Note: the PDK is modified. The flow below ran on IHP SG13G2 with a modified .lib file, in which the cells' delays, pin capacitances and power were randomly rescaled. The results are therefore not those of the original IHP SG13G2. The other PDK files (.lef, .gds, wire RC) are unchanged.

<file path="src/rtl/signed_subtractor.sv">
// Registered two's-complement subtractor (out = a + ~b + cin) with of/cf/zf/nf flags.
// Define SIGNED_SUB_INPUT_REG_EN to add an input register stage (2-cycle latency).
module signed_subtractor #(
  parameter int WIDTH = 32  // multiple of 4, at least 8
) (
  input  logic             clk,
  input  logic             rst_n,
  input  logic             valid_in,
  input  logic [WIDTH-1:0] a,
  input  logic [WIDTH-1:0] b,
  input  logic             cin,
  output logic             valid_out,
  output logic [WIDTH-1:0] out,
  output logic             of,
  output logic             cf,
  output logic             zf,
  output logic             nf
);

  localparam int NG = WIDTH / 4;

  logic [WIDTH-1:0] op_a;
  logic [WIDTH-1:0] op_b;
  logic             op_cin;
  logic             op_valid;

`ifdef SIGNED_SUB_INPUT_REG_EN
  logic [WIDTH-1:0] a_q;
  logic [WIDTH-1:0] b_q;
  logic             cin_q;
  logic             valid_in_q;

  always_ff @(posedge clk) begin
    if (!rst_n) begin
      a_q        <= '0;
      b_q        <= '0;
      cin_q      <= 1'b0;
      valid_in_q <= 1'b0;
    end else begin
      a_q        <= a;
      b_q        <= b;
      cin_q      <= cin;
      valid_in_q <= valid_in;
    end
  end

  assign op_a     = a_q;
  assign op_b     = b_q;
  assign op_cin   = cin_q;
  assign op_valid = valid_in_q;
`else
  assign op_a     = a;
  assign op_b     = b;
  assign op_cin   = cin;
  assign op_valid = valid_in;
`endif

  logic [WIDTH-1:0] p;
  logic [WIDTH-1:0] g;
  logic [WIDTH:0]   c;
  logic [WIDTH-1:0] sum;

  assign p = op_a ^ ~op_b;
  assign g = op_a & ~op_b;

  // Carries inside each 4-bit group are looked ahead from the group carry-in;
  // only the group carry ripples from one group to the next.
  always_comb begin
    logic [3:0] pv;
    logic [3:0] gv;
    logic       ci;
    logic       gg;
    logic       pp;
    // NOTE: every variable gets a default first so no path leaves it unassigned (no latch).
    pv   = '0;
    gv   = '0;
    ci   = 1'b0;
    gg   = 1'b0;
    pp   = 1'b0;
    c    = '0;
    c[0] = op_cin;
    for (int k = 0; k < NG; k++) begin
      pv = p[4*k +: 4];
      gv = g[4*k +: 4];
      ci = c[4*k];
      c[4*k+1] = gv[0] | (pv[0] & ci);
      c[4*k+2] = gv[1] | (pv[1] & gv[0]) | (pv[1] & pv[0] & ci);
      c[4*k+3] = gv[2] | (pv[2] & gv[1]) | (pv[2] & pv[1] & gv[0])
               | (pv[2] & pv[1] & pv[0] & ci);
      gg = gv[3] | (pv[3] & gv[2]) | (pv[3] & pv[2] & gv[1])
         | (pv[3] & pv[2] & pv[1] & gv[0]);
      pp = &pv;
      c[4*k+4] = gg | (pp & ci);
    end
  end

  assign sum = p ^ c[WIDTH-1:0];

  logic [WIDTH-1:0] out_q, out_d;
  logic             of_q, of_d;
  logic             cf_q, cf_d;
  logic             zf_q, zf_d;
  logic             nf_q, nf_d;
  logic             valid_q, valid_d;

  always_comb begin
    out_d   = out_q;
    of_d    = of_q;
    cf_d    = cf_q;
    zf_d    = zf_q;
    nf_d    = nf_q;
    valid_d = op_valid;
    if (op_valid) begin
      out_d = sum;
      of_d  = (op_a[WIDTH-1] == ~op_b[WIDTH-1]) && (sum[WIDTH-1] != op_a[WIDTH-1]);
      cf_d  = c[WIDTH];
      zf_d  = (sum == '0);
      nf_d  = sum[WIDTH-1];
    end
  end

  // NOTE: reset is sampled on the clock edge only, and state updates use <= so all
  // registers see pre-edge values.
  always_ff @(posedge clk) begin
    if (!rst_n) begin
      out_q   <= '0;
      of_q    <= 1'b0;
      cf_q    <= 1'b0;
      zf_q    <= 1'b0;
      nf_q    <= 1'b0;
      valid_q <= 1'b0;
    end else begin
      out_q   <= out_d;
      of_q    <= of_d;
      cf_q    <= cf_d;
      zf_q    <= zf_d;
      nf_q    <= nf_d;
      valid_q <= valid_d;
    end
  end

  assign out       = out_q;
  assign of        = of_q;
  assign cf        = cf_q;
  assign zf        = zf_q;
  assign nf        = nf_q;
  assign valid_out = valid_q;

endmodule

</file>
<file path="config.mk">
export PLATFORM = ihp-sg13g2
export DESIGN_NAME = signed_subtractor
export DESIGN_NICKNAME = d
export VERILOG_FILES = /design/src/rtl/signed_subtractor.sv
export SDC_FILE = /design/constraint.sdc
export NUM_CORES = 1
export LEC_CHECK = 0
export ABC_AREA = 1
export BUFFER_PORTS_ARGS = -buffer_cell sg13g2_buf_1
export CORE_MARGIN = 17
export CORE_UTILIZATION = 40
export DETAILED_ROUTE_END_ITERATION = 8
export LIB_FILES = /design/modified/sg13g2_stdcell_typ_1p20V_25C.lib
export PLACE_DENSITY = 0.67
export SETUP_SLACK_MARGIN = 0.02
export SLEW_MARGIN = 10
export SYNTH_ARGS = -nofsm -noshare
export SYNTH_HDL_FRONTEND = slang
export SYNTH_SLANG_ARGS = --single-unit
</file>
<file path="constraint.sdc">
create_clock -name clk -period 2.2 [get_ports clk]
set_input_delay 0.11 -clock clk [delete_from_list [all_inputs] [get_ports clk]]
set_output_delay 0.11 -clock clk [all_outputs]
set_load 0.02 [all_outputs]
</file>
<file path="ihp-sg13g2_excerpts/config.mk">
# Excerpt of ihp-sg13g2/config.mk
# A value set with ?= is a default, which the design's own settings replace.
export DONT_USE_CELLS += \
sg13g2_lgcp_1 \
sg13g2_sighold \
sg13g2_slgcp_1 \
sg13g2_dfrbp_2
export IO_PLACER_V ?= Metal2
export IO_PLACER_H ?= Metal3
export CORE_MARGIN ?= 17.5
export PLACE_DENSITY ?= 0.65
export MIN_ROUTING_LAYER    ?= Metal2
export MAX_ROUTING_LAYER    ?= Metal5
</file>
<file path="ihp-sg13g2_excerpts/tech.lef">
# Excerpt of ihp-sg13g2/lef/sg13g2_tech.lef
LAYER Metal1
  TYPE ROUTING ;
  DIRECTION HORIZONTAL ;
  PITCH 0.42 ;
  WIDTH 0.16 ;
END Metal1
LAYER Metal2
  TYPE ROUTING ;
  DIRECTION VERTICAL ;
  PITCH 0.48 ;
  WIDTH 0.20 ;
END Metal2
LAYER Metal3
  TYPE ROUTING ;
  DIRECTION HORIZONTAL ;
  PITCH 0.42 ;
  WIDTH 0.20 ;
END Metal3
LAYER Metal4
  TYPE ROUTING ;
  DIRECTION VERTICAL ;
  PITCH 0.48 ;
  WIDTH 0.20 ;
END Metal4
LAYER Metal5
  TYPE ROUTING ;
  DIRECTION HORIZONTAL ;
  PITCH 0.42 ;
  WIDTH 0.20 ;
END Metal5
# Excerpt of ihp-sg13g2/lef/sg13g2_stdcell.lef
SITE CoreSite
  CLASS CORE ;
  SIZE 0.48 BY 3.78 ;
END CoreSite
</file>
<file path="ihp-sg13g2_excerpts/setRC.tcl">
# Excerpt of ihp-sg13g2/setRC.tcl
# kohm/um and pF/um, for estimates until the routed wires are extracted.
set_layer_rc -layer Metal2 -resistance 2.53519E-03 -capacitance 1.69121E-04
set_layer_rc -layer Metal3 -resistance 1.54329E-03 -capacitance 1.82832E-04
set_layer_rc -layer Metal4 -resistance 6.31424E-04 -capacitance 1.66454E-04
set_layer_rc -layer Metal5 -resistance 6.84051E-04 -capacitance 8.57431E-05
set_wire_rc -signal -resistance 2.07259E-03 -capacitance 1.73072E-04
set_wire_rc -clock -resistance 2.48603E-03 -capacitance 1.44812E-04
</file>
<file path="ihp-sg13g2_excerpts/modified/cells.lib">
/* modified .lib: these are not the original PDK's values */
/* An excerpt, not the whole library; the values are the modified ones that the flow read. Cells:
   for some kinds of gate, the type with the most total area after synthesis. It also covers part of
   the worst setup path after synthesis. Delay tables are given for some arcs of that path, cut to
   the rows and columns near its slews and loads. Of an arc's conditions, only those that set its
   delay on the path are kept. The other tables are samples, cut to their first index points. Other
   cells, attributes and tables are omitted. */
/* /design/modified/sg13g2_stdcell_typ_1p20V_25C.lib (modified) */
library (sg13g2_stdcell_typ_1p20V_25C) {
  delay_model : table_lookup;
  capacitive_load_unit (1,pf);
  leakage_power_unit : "1pW";
  time_unit : "1ns";
  voltage_unit : "1V";
  nom_voltage : 1.2;
  power_lut_template (POWER_7x7ds1) {
    variable_1 : input_transition_time;
    variable_2 : total_output_net_capacitance;
  }
  lu_table_template (TIMING_DELAY_7x7ds1) {
    variable_1 : input_net_transition;
    variable_2 : total_output_net_capacitance;
  }
  power_lut_template (passive_POWER_7x1ds1) {
    variable_1 : input_transition_time;
  }
  cell (sg13g2_a21oi_1) {
    area : 9.072;
    cell_leakage_power : 228.954;
    pin (Y) {
      direction : "output";
      function : "!((A1*A2)+B1)";
      max_capacitance : 0.3;
      timing () {
        related_pin : "A1";
        timing_sense : negative_unate;
        timing_type : combinational;
        cell_rise (TIMING_DELAY_7x7ds1) {
          index_1 ("0.0186, 0.0966, 0.174");
          index_2 ("0.001, 0.0234, 0.039");
          values ( \
            "0.0516012, 0.196573, 0.29561", \
            "0.0799126, 0.232278, 0.331781", \
            "0.0954103, 0.262297, 0.363066" \
          );
        }
      }
    }
    pin (A1) {
      direction : "input";
      capacitance : 0.00283308;
    }
    pin (A2) {
      direction : "input";
      capacitance : 0.00286652;
    }
    pin (B1) {
      direction : "input";
      capacitance : 0.00270559;
    }
  }
  cell (sg13g2_buf_1) {
    area : 7.2576;
    cell_leakage_power : 182.023;
    pin (X) {
      direction : "output";
      function : "A";
      max_capacitance : 0.3;
      timing () {
        related_pin : "A";
        timing_sense : positive_unate;
        timing_type : combinational;
        cell_rise (TIMING_DELAY_7x7ds1) {
          index_1 ("0.0186, 0.0966");
          index_2 ("0.001, 0.0234, 0.039");
          values ( \
            "0.0387667, 0.0899457, 0.123935", \
            "0.06472, 0.116398, 0.150443" \
          );
        }
      }
    }
    pin (A) {
      direction : "input";
      capacitance : 0.00178808;
    }
  }
  cell (sg13g2_dfrbpq_1) {
    area : 48.9888;
    cell_leakage_power : 995.506;
    pin (Q) {
      direction : "output";
      function : "IQ";
      max_capacitance : 0.3;
      timing () {
        related_pin : "CLK";
        timing_sense : non_unate;
        timing_type : rising_edge;
        cell_rise (TIMING_DELAY_7x7ds1) {
          index_1 ("0.0186, 0.0966");
          index_2 ("0.001, 0.0234, 0.039");
          values ( \
            "0.215711, 0.305747, 0.365523", \
            "0.267559, 0.358389, 0.418325" \
          );
        }
      }
    }
    pin (CLK) {
      direction : "input";
      capacitance : 0.00276968;
      internal_power () {
        rise_power (passive_POWER_7x1ds1) {
          index_1 ("0.0186, 0.0966");
          values ( \
            "0.0117096, 0.0113001" \
          );
        }
      }
    }
    pin (D) {
      direction : "input";
      capacitance : 0.00141962;
    }
    pin (RESET_B) {
      direction : "input";
      capacitance : 0.00508666;
    }
    ff (IQ,IQN) {
      clear : "RESET_B'";
      clocked_on : "CLK";
      next_state : "D";
    }
  }
  cell (sg13g2_inv_1) {
    area : 5.4432;
    cell_leakage_power : 118.446;
    pin (Y) {
      direction : "output";
      function : "!(A)";
      max_capacitance : 0.3;
    }
    pin (A) {
      direction : "input";
      capacitance : 0.00209324;
    }
  }
  cell (sg13g2_inv_2) {
    area : 7.2576;
    pin (Y) {
      direction : "output";
      function : "!(A)";
      max_capacitance : 0.6;
      timing () {
        related_pin : "A";
        timing_sense : negative_unate;
        timing_type : combinational;
        cell_rise (TIMING_DELAY_7x7ds1) {
          index_1 ("0.0186, 0.0966, 0.174");
          index_2 ("0.001, 0.0468");
          values ( \
            "0.0162724, 0.0767149", \
            "0.0306338, 0.115312", \
            "0.0376071, 0.145696" \
          );
        }
      }
    }
    pin (A) {
      direction : "input";
      capacitance : 0.00414266;
    }
  }
  cell (sg13g2_nand2_1) {
    area : 7.2576;
    pin (Y) {
      direction : "output";
      function : "!(A*B)";
      max_capacitance : 0.3;
      timing () {
        related_pin : "B";
        timing_sense : negative_unate;
        timing_type : combinational;
        cell_fall (TIMING_DELAY_7x7ds1) {
          index_1 ("0.0186, 0.0966");
          index_2 ("0.001, 0.0234, 0.039");
          values ( \
            "0.0375152, 0.137147, 0.205289", \
            "0.063873, 0.176614, 0.245595" \
          );
        }
      }
    }
    pin (A) {
      direction : "input";
      capacitance : 0.00274163;
    }
    pin (B) {
      direction : "input";
      capacitance : 0.00282921;
    }
  }
  cell (sg13g2_nand2b_1) {
    area : 9.072;
    cell_leakage_power : 263.667;
    pin (Y) {
      direction : "output";
      function : "!(!A_N*B)";
      max_capacitance : 0.3;
    }
    pin (A_N) {
      direction : "input";
      capacitance : 0.00213007;
    }
    pin (B) {
      direction : "input";
      capacitance : 0.0028741;
    }
  }
  cell (sg13g2_nor2_1) {
    area : 7.2576;
    cell_leakage_power : 169.164;
    pin (Y) {
      direction : "output";
      function : "!(A+B)";
      max_capacitance : 0.3;
      internal_power () {
        related_pin : "B";
        rise_power (POWER_7x7ds1) {
          index_1 ("0.0186, 0.0966");
          index_2 ("0.001, 0.0234, 0.039");
          values ( \
            "0.00130969, 0.00155465, 0.00155612", \
            "0.00126078, 0.00140614, 0.00142697" \
          );
        }
      }
    }
    pin (A) {
      direction : "input";
      capacitance : 0.00203726;
    }
    pin (B) {
      direction : "input";
      capacitance : 0.00195577;
    }
  }
  cell (sg13g2_nor2b_1) {
    area : 9.072;
    pin (Y) {
      direction : "output";
      function : "!(A+!B_N)";
      max_capacitance : 0.3;
      timing () {
        related_pin : "A";
        timing_sense : negative_unate;
        timing_type : combinational;
        cell_fall (TIMING_DELAY_7x7ds1) {
          index_1 ("0.0186, 0.0966");
          index_2 ("0.001, 0.0234");
          values ( \
            "0.0166173, 0.0560215", \
            "0.0327402, 0.0910389" \
          );
        }
      }
    }
    pin (A) {
      direction : "input";
      capacitance : 0.00195873;
    }
    pin (B_N) {
      direction : "input";
      capacitance : 0.00151817;
    }
  }
  cell (sg13g2_tiehi) {
    area : 7.2576;
    cell_leakage_power : 67.9373;
    pin (L_HI) {
      direction : "output";
      function : "1";
    }
  }
  cell (sg13g2_xnor2_1) {
    area : 14.5152;
    cell_leakage_power : 350.581;
    pin (Y) {
      direction : "output";
      function : "!(A^B)";
      max_capacitance : 0.3;
      internal_power () {
        related_pin : "B";
        rise_power (POWER_7x7ds1) {
          index_1 ("0.0186, 0.0966");
          index_2 ("0.001, 0.0234, 0.039");
          values ( \
            "0.00692055, 0.00689179, 0.00673478", \
            "0.0066272, 0.00676435, 0.00673102" \
          );
        }
      }
    }
    pin (A) {
      direction : "input";
      capacitance : 0.00393525;
    }
    pin (B) {
      direction : "input";
      capacitance : 0.00356182;
    }
  }
  cell (sg13g2_xor2_1) {
    area : 14.5152;
    pin (X) {
      direction : "output";
      function : "(A^B)";
      max_capacitance : 0.3;
      timing () {
        related_pin : "B";
        timing_sense : positive_unate;
        timing_type : combinational;
        when : "!A";
        cell_rise (TIMING_DELAY_7x7ds1) {
          index_1 ("0.0186, 0.0966, 0.174");
          index_2 ("0.001, 0.0234");
          values ( \
            "0.0741102, 0.201314", \
            "0.105114, 0.234468", \
            "0.126193, 0.255622" \
          );
        }
      }
    }
    pin (A) {
      direction : "input";
      capacitance : 0.00402169;
    }
    pin (B) {
      direction : "input";
      capacitance : 0.00359493;
    }
  }
}
</file>
# results with the modified .lib
==> Cells and area after synthesis, for the excerpt's cell types <==
{ "synth_cell_usage": {"columns": ["cell_type", "n", "area_um2"], "rows": [
  ["dfrbpq_1", 36, 1763.6],
  ["nor2_1", 102, 740.3],
  ["xnor2_1", 39, 566.1],
  ["nor2b_1", 23, 208.7],
  ["a21oi_1", 18, 163.3],
  ["nand2b_1", 17, 154.2],
  ["inv_1", 28, 152.4],
  ["xor2_1", 9, 130.6],
  ["nand2_1", 17, 123.4],
  ["buf_1", 11, 79.8],
  ["inv_2", 1, 7.3],
  ["tiehi", 1, 7.3],
  ["other types (8)", 85, 958.0],
  ["total", 387, 5054.9]
]} }

==> Slew, load and delay along the worst setup path after synthesis <==
OpenSTA, ideal clock, no wires.
{ "synth_path_start": {"kind": "input port to flip-flop", "input_arrival_ns": 0.1100} }
{ "synth_path_arcs": {"columns": ["cell_type", "arc", "edge_in_out", "in_slew_ns", "output_load_pF", "cell_delay_ns", "t_out_ns"], "rows": [
  ["inv_2", "A -> Y", "fall -> rise", 0.0000, 0.0038, 0.0162, 0.1262],
  ["nor2_2", "B -> Y", "rise -> fall", 0.0110, 0.0080, 0.0197, 0.1460],
  ["inv_1", "A -> Y", "fall -> rise", 0.0150, 0.0018, 0.0200, 0.1660],
  ["nor2b_2", "B_N -> Y", "rise -> rise", 0.0138, 0.0056, 0.0682, 0.2342],
  ["nor2b_1", "A -> Y", "rise -> fall", 0.0320, 0.0037, 0.0245, 0.2587],
  ["nor2b_2", "A -> Y", "fall -> rise", 0.0203, 0.0075, 0.0384, 0.2971],
  ["nor2b_2", "A -> Y", "rise -> fall", 0.0378, 0.0037, 0.0216, 0.3187],
  ["nor2b_2", "A -> Y", "fall -> rise", 0.0187, 0.0076, 0.0382, 0.3569],
  ["nor2b_2", "A -> Y", "rise -> fall", 0.0380, 0.0037, 0.0217, 0.3786],
  ["nor2b_2", "A -> Y", "fall -> rise", 0.0187, 0.0076, 0.0382, 0.4168],
  ["nor2b_2", "A -> Y", "rise -> fall", 0.0380, 0.0037, 0.0217, 0.4385],
  ["nor2b_2", "A -> Y", "fall -> rise", 0.0187, 0.0075, 0.0380, 0.4766],
  ["(+26 left out)", null, null, null, null, null, null],
  ["xor2_1", "B -> X", "rise -> rise", 0.0373, 0.0050, 0.1040, 1.4171],
  ["nand2_1", "B -> Y", "rise -> fall", 0.0695, 0.0020, 0.0597, 1.4768],
  ["nor3_1", "B -> Y", "fall -> rise", 0.0400, 0.0015, 0.0631, 1.5399],
  ["nor2b_1", "B_N -> Y", "rise -> rise", 0.0488, 0.0029, 0.0732, 1.6130],
  ["nand2_1", "B -> Y", "rise -> fall", 0.0372, 0.0036, 0.0558, 1.6688],
  ["nor3_2", "C -> Y", "fall -> rise", 0.0459, 0.0054, 0.0566, 1.7255],
  ["nand2_2", "A -> Y", "rise -> fall", 0.0564, 0.0039, 0.0481, 1.7736],
  ["nor2_2", "A -> Y", "fall -> rise", 0.0350, 0.0056, 0.0445, 1.8180],
  ["nand2_2", "B -> Y", "rise -> fall", 0.0366, 0.0039, 0.0488, 1.8668],
  ["nor2_2", "A -> Y", "fall -> rise", 0.0346, 0.0020, 0.0359, 1.9027],
  ["nor2b_1", "A -> Y", "rise -> fall", 0.0213, 0.0037, 0.0220, 1.9247],
  ["nor2b_2", "A -> Y", "fall -> rise", 0.0200, 0.0014, 0.0246, 1.9493]
]} }
{ "synth_capture": {"t_arrival_ns": 1.9493, "required_time_ns": 2.0408, "slack_ns": 0.0916} }

# results with the modified .lib
==> results.py <==
metrics = {
    "sta": {
        "slew_viol_final": 0,
        "layout_setup_ws_ps": -61.1,
        "fin_crit_ps": 2260,
        "fmax_mhz": 442,
        "period_share": 1.03,
        "setup_viol": 6,
        "rsz0062_at_grt": "yes",
        "drv_fanout": 0,
        "tightest_slew_ps": 124,
        "hold_viol": 0,
        "skew_ps": 0,
        "slew_headroom": 0.950,
        "tns_ps": -122,
    },
    "worst_setup_path": {
        "critPathKind": "in -> reg",
        "crit_top_cell": "nor2b_2",
        "cp.arrival_ps": 2260,
        "cp.required_ps": 2200,
        "cp_slowest_cell": "nor3_2",
        "r2r_start": "zf",
        "start_kind": "input pin",
        "reg2reg_to": "zf",
        "cp_max_fo": 3,
        "reg2reg_slack_ps": 1620,
        "crit_path_end_kind": "flip-flop",
        "max_stage_delay_ps": 90,
        "reg2reg_depth": 3,
    },
    "logic_synthesis": {
        "synth_cell_type_count": 20,
        "synth_xor_area_frac": 0.138,
        "ys_ff_latch": 36,
        "syn_area_um2": 5050,
        "yosysMostFrequentCell": "nor2_1",
        "yosys-mux-area-fraction": 0,
        "yosys-top-cells-area": "dfrbpq_1 35%, nor2_1 15%, xnor2_1 11%",
        "synthCells": 387,
        "yosysTopAreaCell": "dfrbpq_1",
        "yosysSeqAreaShare": 0.349,
        "ys_warn_count": 1,
        "synth_top_flop_cell": "dfrbpq_1",
        "synth-simple-area-share": 0.432,
        "synth_top_area_frac": 0.349,
        "synth_common_cells": "102 x nor2_1, 39 x xnor2_1, 36 x dfrbpq_1",
        "synth_compound_gate_area_share": 0.0323,
        "syn_avg_cell_area_um2": 13.1,
        "synth_comb_area_leader": "simple AND/OR/NAND/NOR gates",
    },
    "min_path": {
        "hold_depth": 2,
        "hp-start": "rst_n",
        "holdCritPathClass": "in -> reg",
        "min_to": "zf",
    },
    "global_route": {
        "grt_max_degree": 9,
        "antenna_found_initial": 0,
        "grt_pass1_wl_mm": 16.5,
        "track_usage": 0.0663,
        "gr-total-overflow": 0,
        "grt_pass1_vias": 2879,
    },
    "clock_tree": {
        "cts_sinks": 36,
        "clock_path_buffers": 2,
        "cts_hold_buffers": 0,
        "path_clk_slew_ps": 30,
        "clk_latency_ps": 160,
        "clockRootBuffer": "buf_4",
        "htreeDepth": 3,
        "cts-buffers-inserted": 9,
        "cts_tree": "built",
    },
    "floorplan": {
        "rows": 29,
        "fp.dieH_um": 146,
        "tap_cells": 0,
        "pin_count": 105,
        "start_util": 0.412,
        "coreArea_um2": 12300,
        "die_area_um2": 21400,
        "die_w_um": 146,
    },
    "cells_and_area": {
        "syn_to_final_growth_pct": 39.2,
        "antenna_cells": 0,
        "postLayoutCellArea_um2": 7040,
        "nFillCells": 729,
        "finalNetCount": 681,
        "drive_above_1_share": 0.154,
    },
    "drt": {
        "drt-initial-drc-count": 125,
        "drc_errors": 0,
        "wl_per_cell_um": 17.3,
        "dr.pass1.iters": 4,
        "finalWirelength_mm": 10.6,
        "ant_nets": 0,
        "vias_per_cell": 4.57,
        "vias": 2808,
    },
    "placement": {
        "placed_cell_area_um2": 6410,
        "port_buffers": 104,
        "detailed_place_hpwl_mm": 8.79,
        "gp_congestion": 0.492,
    },
    "run_status": {
        "violations": "negative setup slack",
        "status": "complete, but fails checks",
    },
    "job": {
        "timing.max_cap.violations": 0,
    },
    "power_and_ir_drop": {
        "power.density_nw_per_um2": 252,
        "leakagePower_nw": 478,
        "peakVddDrop_mv": 2.91,
    },
}
==> repair_timing <==
action / 4_1_cts / 5_1_grt
endpoints found under the setup margin: 5 / 9
pin swaps: 6 / 11
resized for setup: 6 / 33
setup buffers: 5 / 24
==> kinds of logic (layout without fill, tap and decap cells) <==
family | Yosys count | in the layout
xor gates and xnor gates | 48 | 48
and+or+nand+nor | 244 | 244
AOI/OAI and AO/OA | 18 | 18
DFF | 36 | 36
other | 1 | 36
buffers and inverters | 40 | 233
==> worst max-delay path by stage <==
stage	from	end	slack [ps]	cells past startpoint
after global routing	b[0]	zf	-290	57
after floorplan	a[0]	zf	90	50
after global placement	a[0]	zf	-170	34
final	a[0]	zf	-60	53
after CTS	a[0]	zf	-10	54
after detailed placement	a[0]	zf	-200	57
==> cell type report <==
| class | count | area [µm²] | area share |
|---|---|---|---|
| Clock buffer | 13 | 189 | 0.0268 |
| Inverter | 29 | 161 | 0.0229 |
| Multi-Input combinational cell | 310 | 3210 | 0.456 |
| Sequential cell | 36 | 1760 | 0.251 |
| Tie cell | 36 | 261 | 0.0371 |
| Timing Repair Buffer | 191 | 1460 | 0.207 |
==> power breakdown <==
part	total (mW)	internal [mW]	switching [mW]
Combinational	0.418	0.189	0.229
Sequential	1.03	1.01	0.0156
Clock	0.328	0.183	0.145
Total	1.78	1.39	0.390
==> state kept, by name, indices dropped and copies added (netlist names) <==
register and cells:
cf 1, of 1, out 32, valid_out 1
zf 1
==> per-layer routing <==
metal,part of all wire,track usage,routed length (µm)
Metal2,0.61,0.175,6510
Metal3,0.37,0.0973,3980
Metal5,0,0,0
Metal4,0.015,0.00237,159
==> placed cells by master, fill, tap and decap left out <==
| master | instances |
|---|---|
| buf_1 | 188 |
| nor2_1 | 92 |
| xnor2_1 | 39 |
| nor2b_2 | 39 |
| dfrbpq_1 | 36 |
| tiehi | 36 |
| inv_1 | 27 |
| nor3_1 | 25 |
| nor2b_1 | 17 |
| nor3_2 | 17 |
| nand2b_1 | 17 |
| nand2_1 | 16 |
| a21oi_1 | 15 |
| nor2_2 | 14 |
| buf_4 | 13 |
| xor2_1 | 9 |
| a21oi_2 | 3 |
| nand2_2 | 3 |
| inv_2 | 2 |
| buf_8 | 2 |
| nand4_1 | 1 |
| nand3_1 | 1 |
| nor4_2 | 1 |
| nor4_1 | 1 |
| buf_16 | 1 |
==> worst max-delay path: cells and delay by family <==
kind	cells	cell delay (ps)
XOR/XNOR	1	80
buffers and inverters	4	140
AND/OR/NAND/NOR	48	1920
==> through the flow <==
stage | utilization | instances | hold slack, ps | power (mW) | worst slack [ps]
2_1_floorplan | - | 422 | 206 | 1.27 | 91.5
3_3_place_gp | 0.523 | 574 | 266 | 1.40 | -174
3_5_place_dp | 0.523 | 574 | 276 | 1.41 | -204
4_1_cts | 0.545 | 592 | 101 | 1.76 | -11.9
5_1_grt | 0.574 | 615 | 93.4 | 1.88 | -293
6_report | 0.574 | 615 | 109 | 1.78 | -61.1
Note: power is estimated with default switching activity, not from simulation.
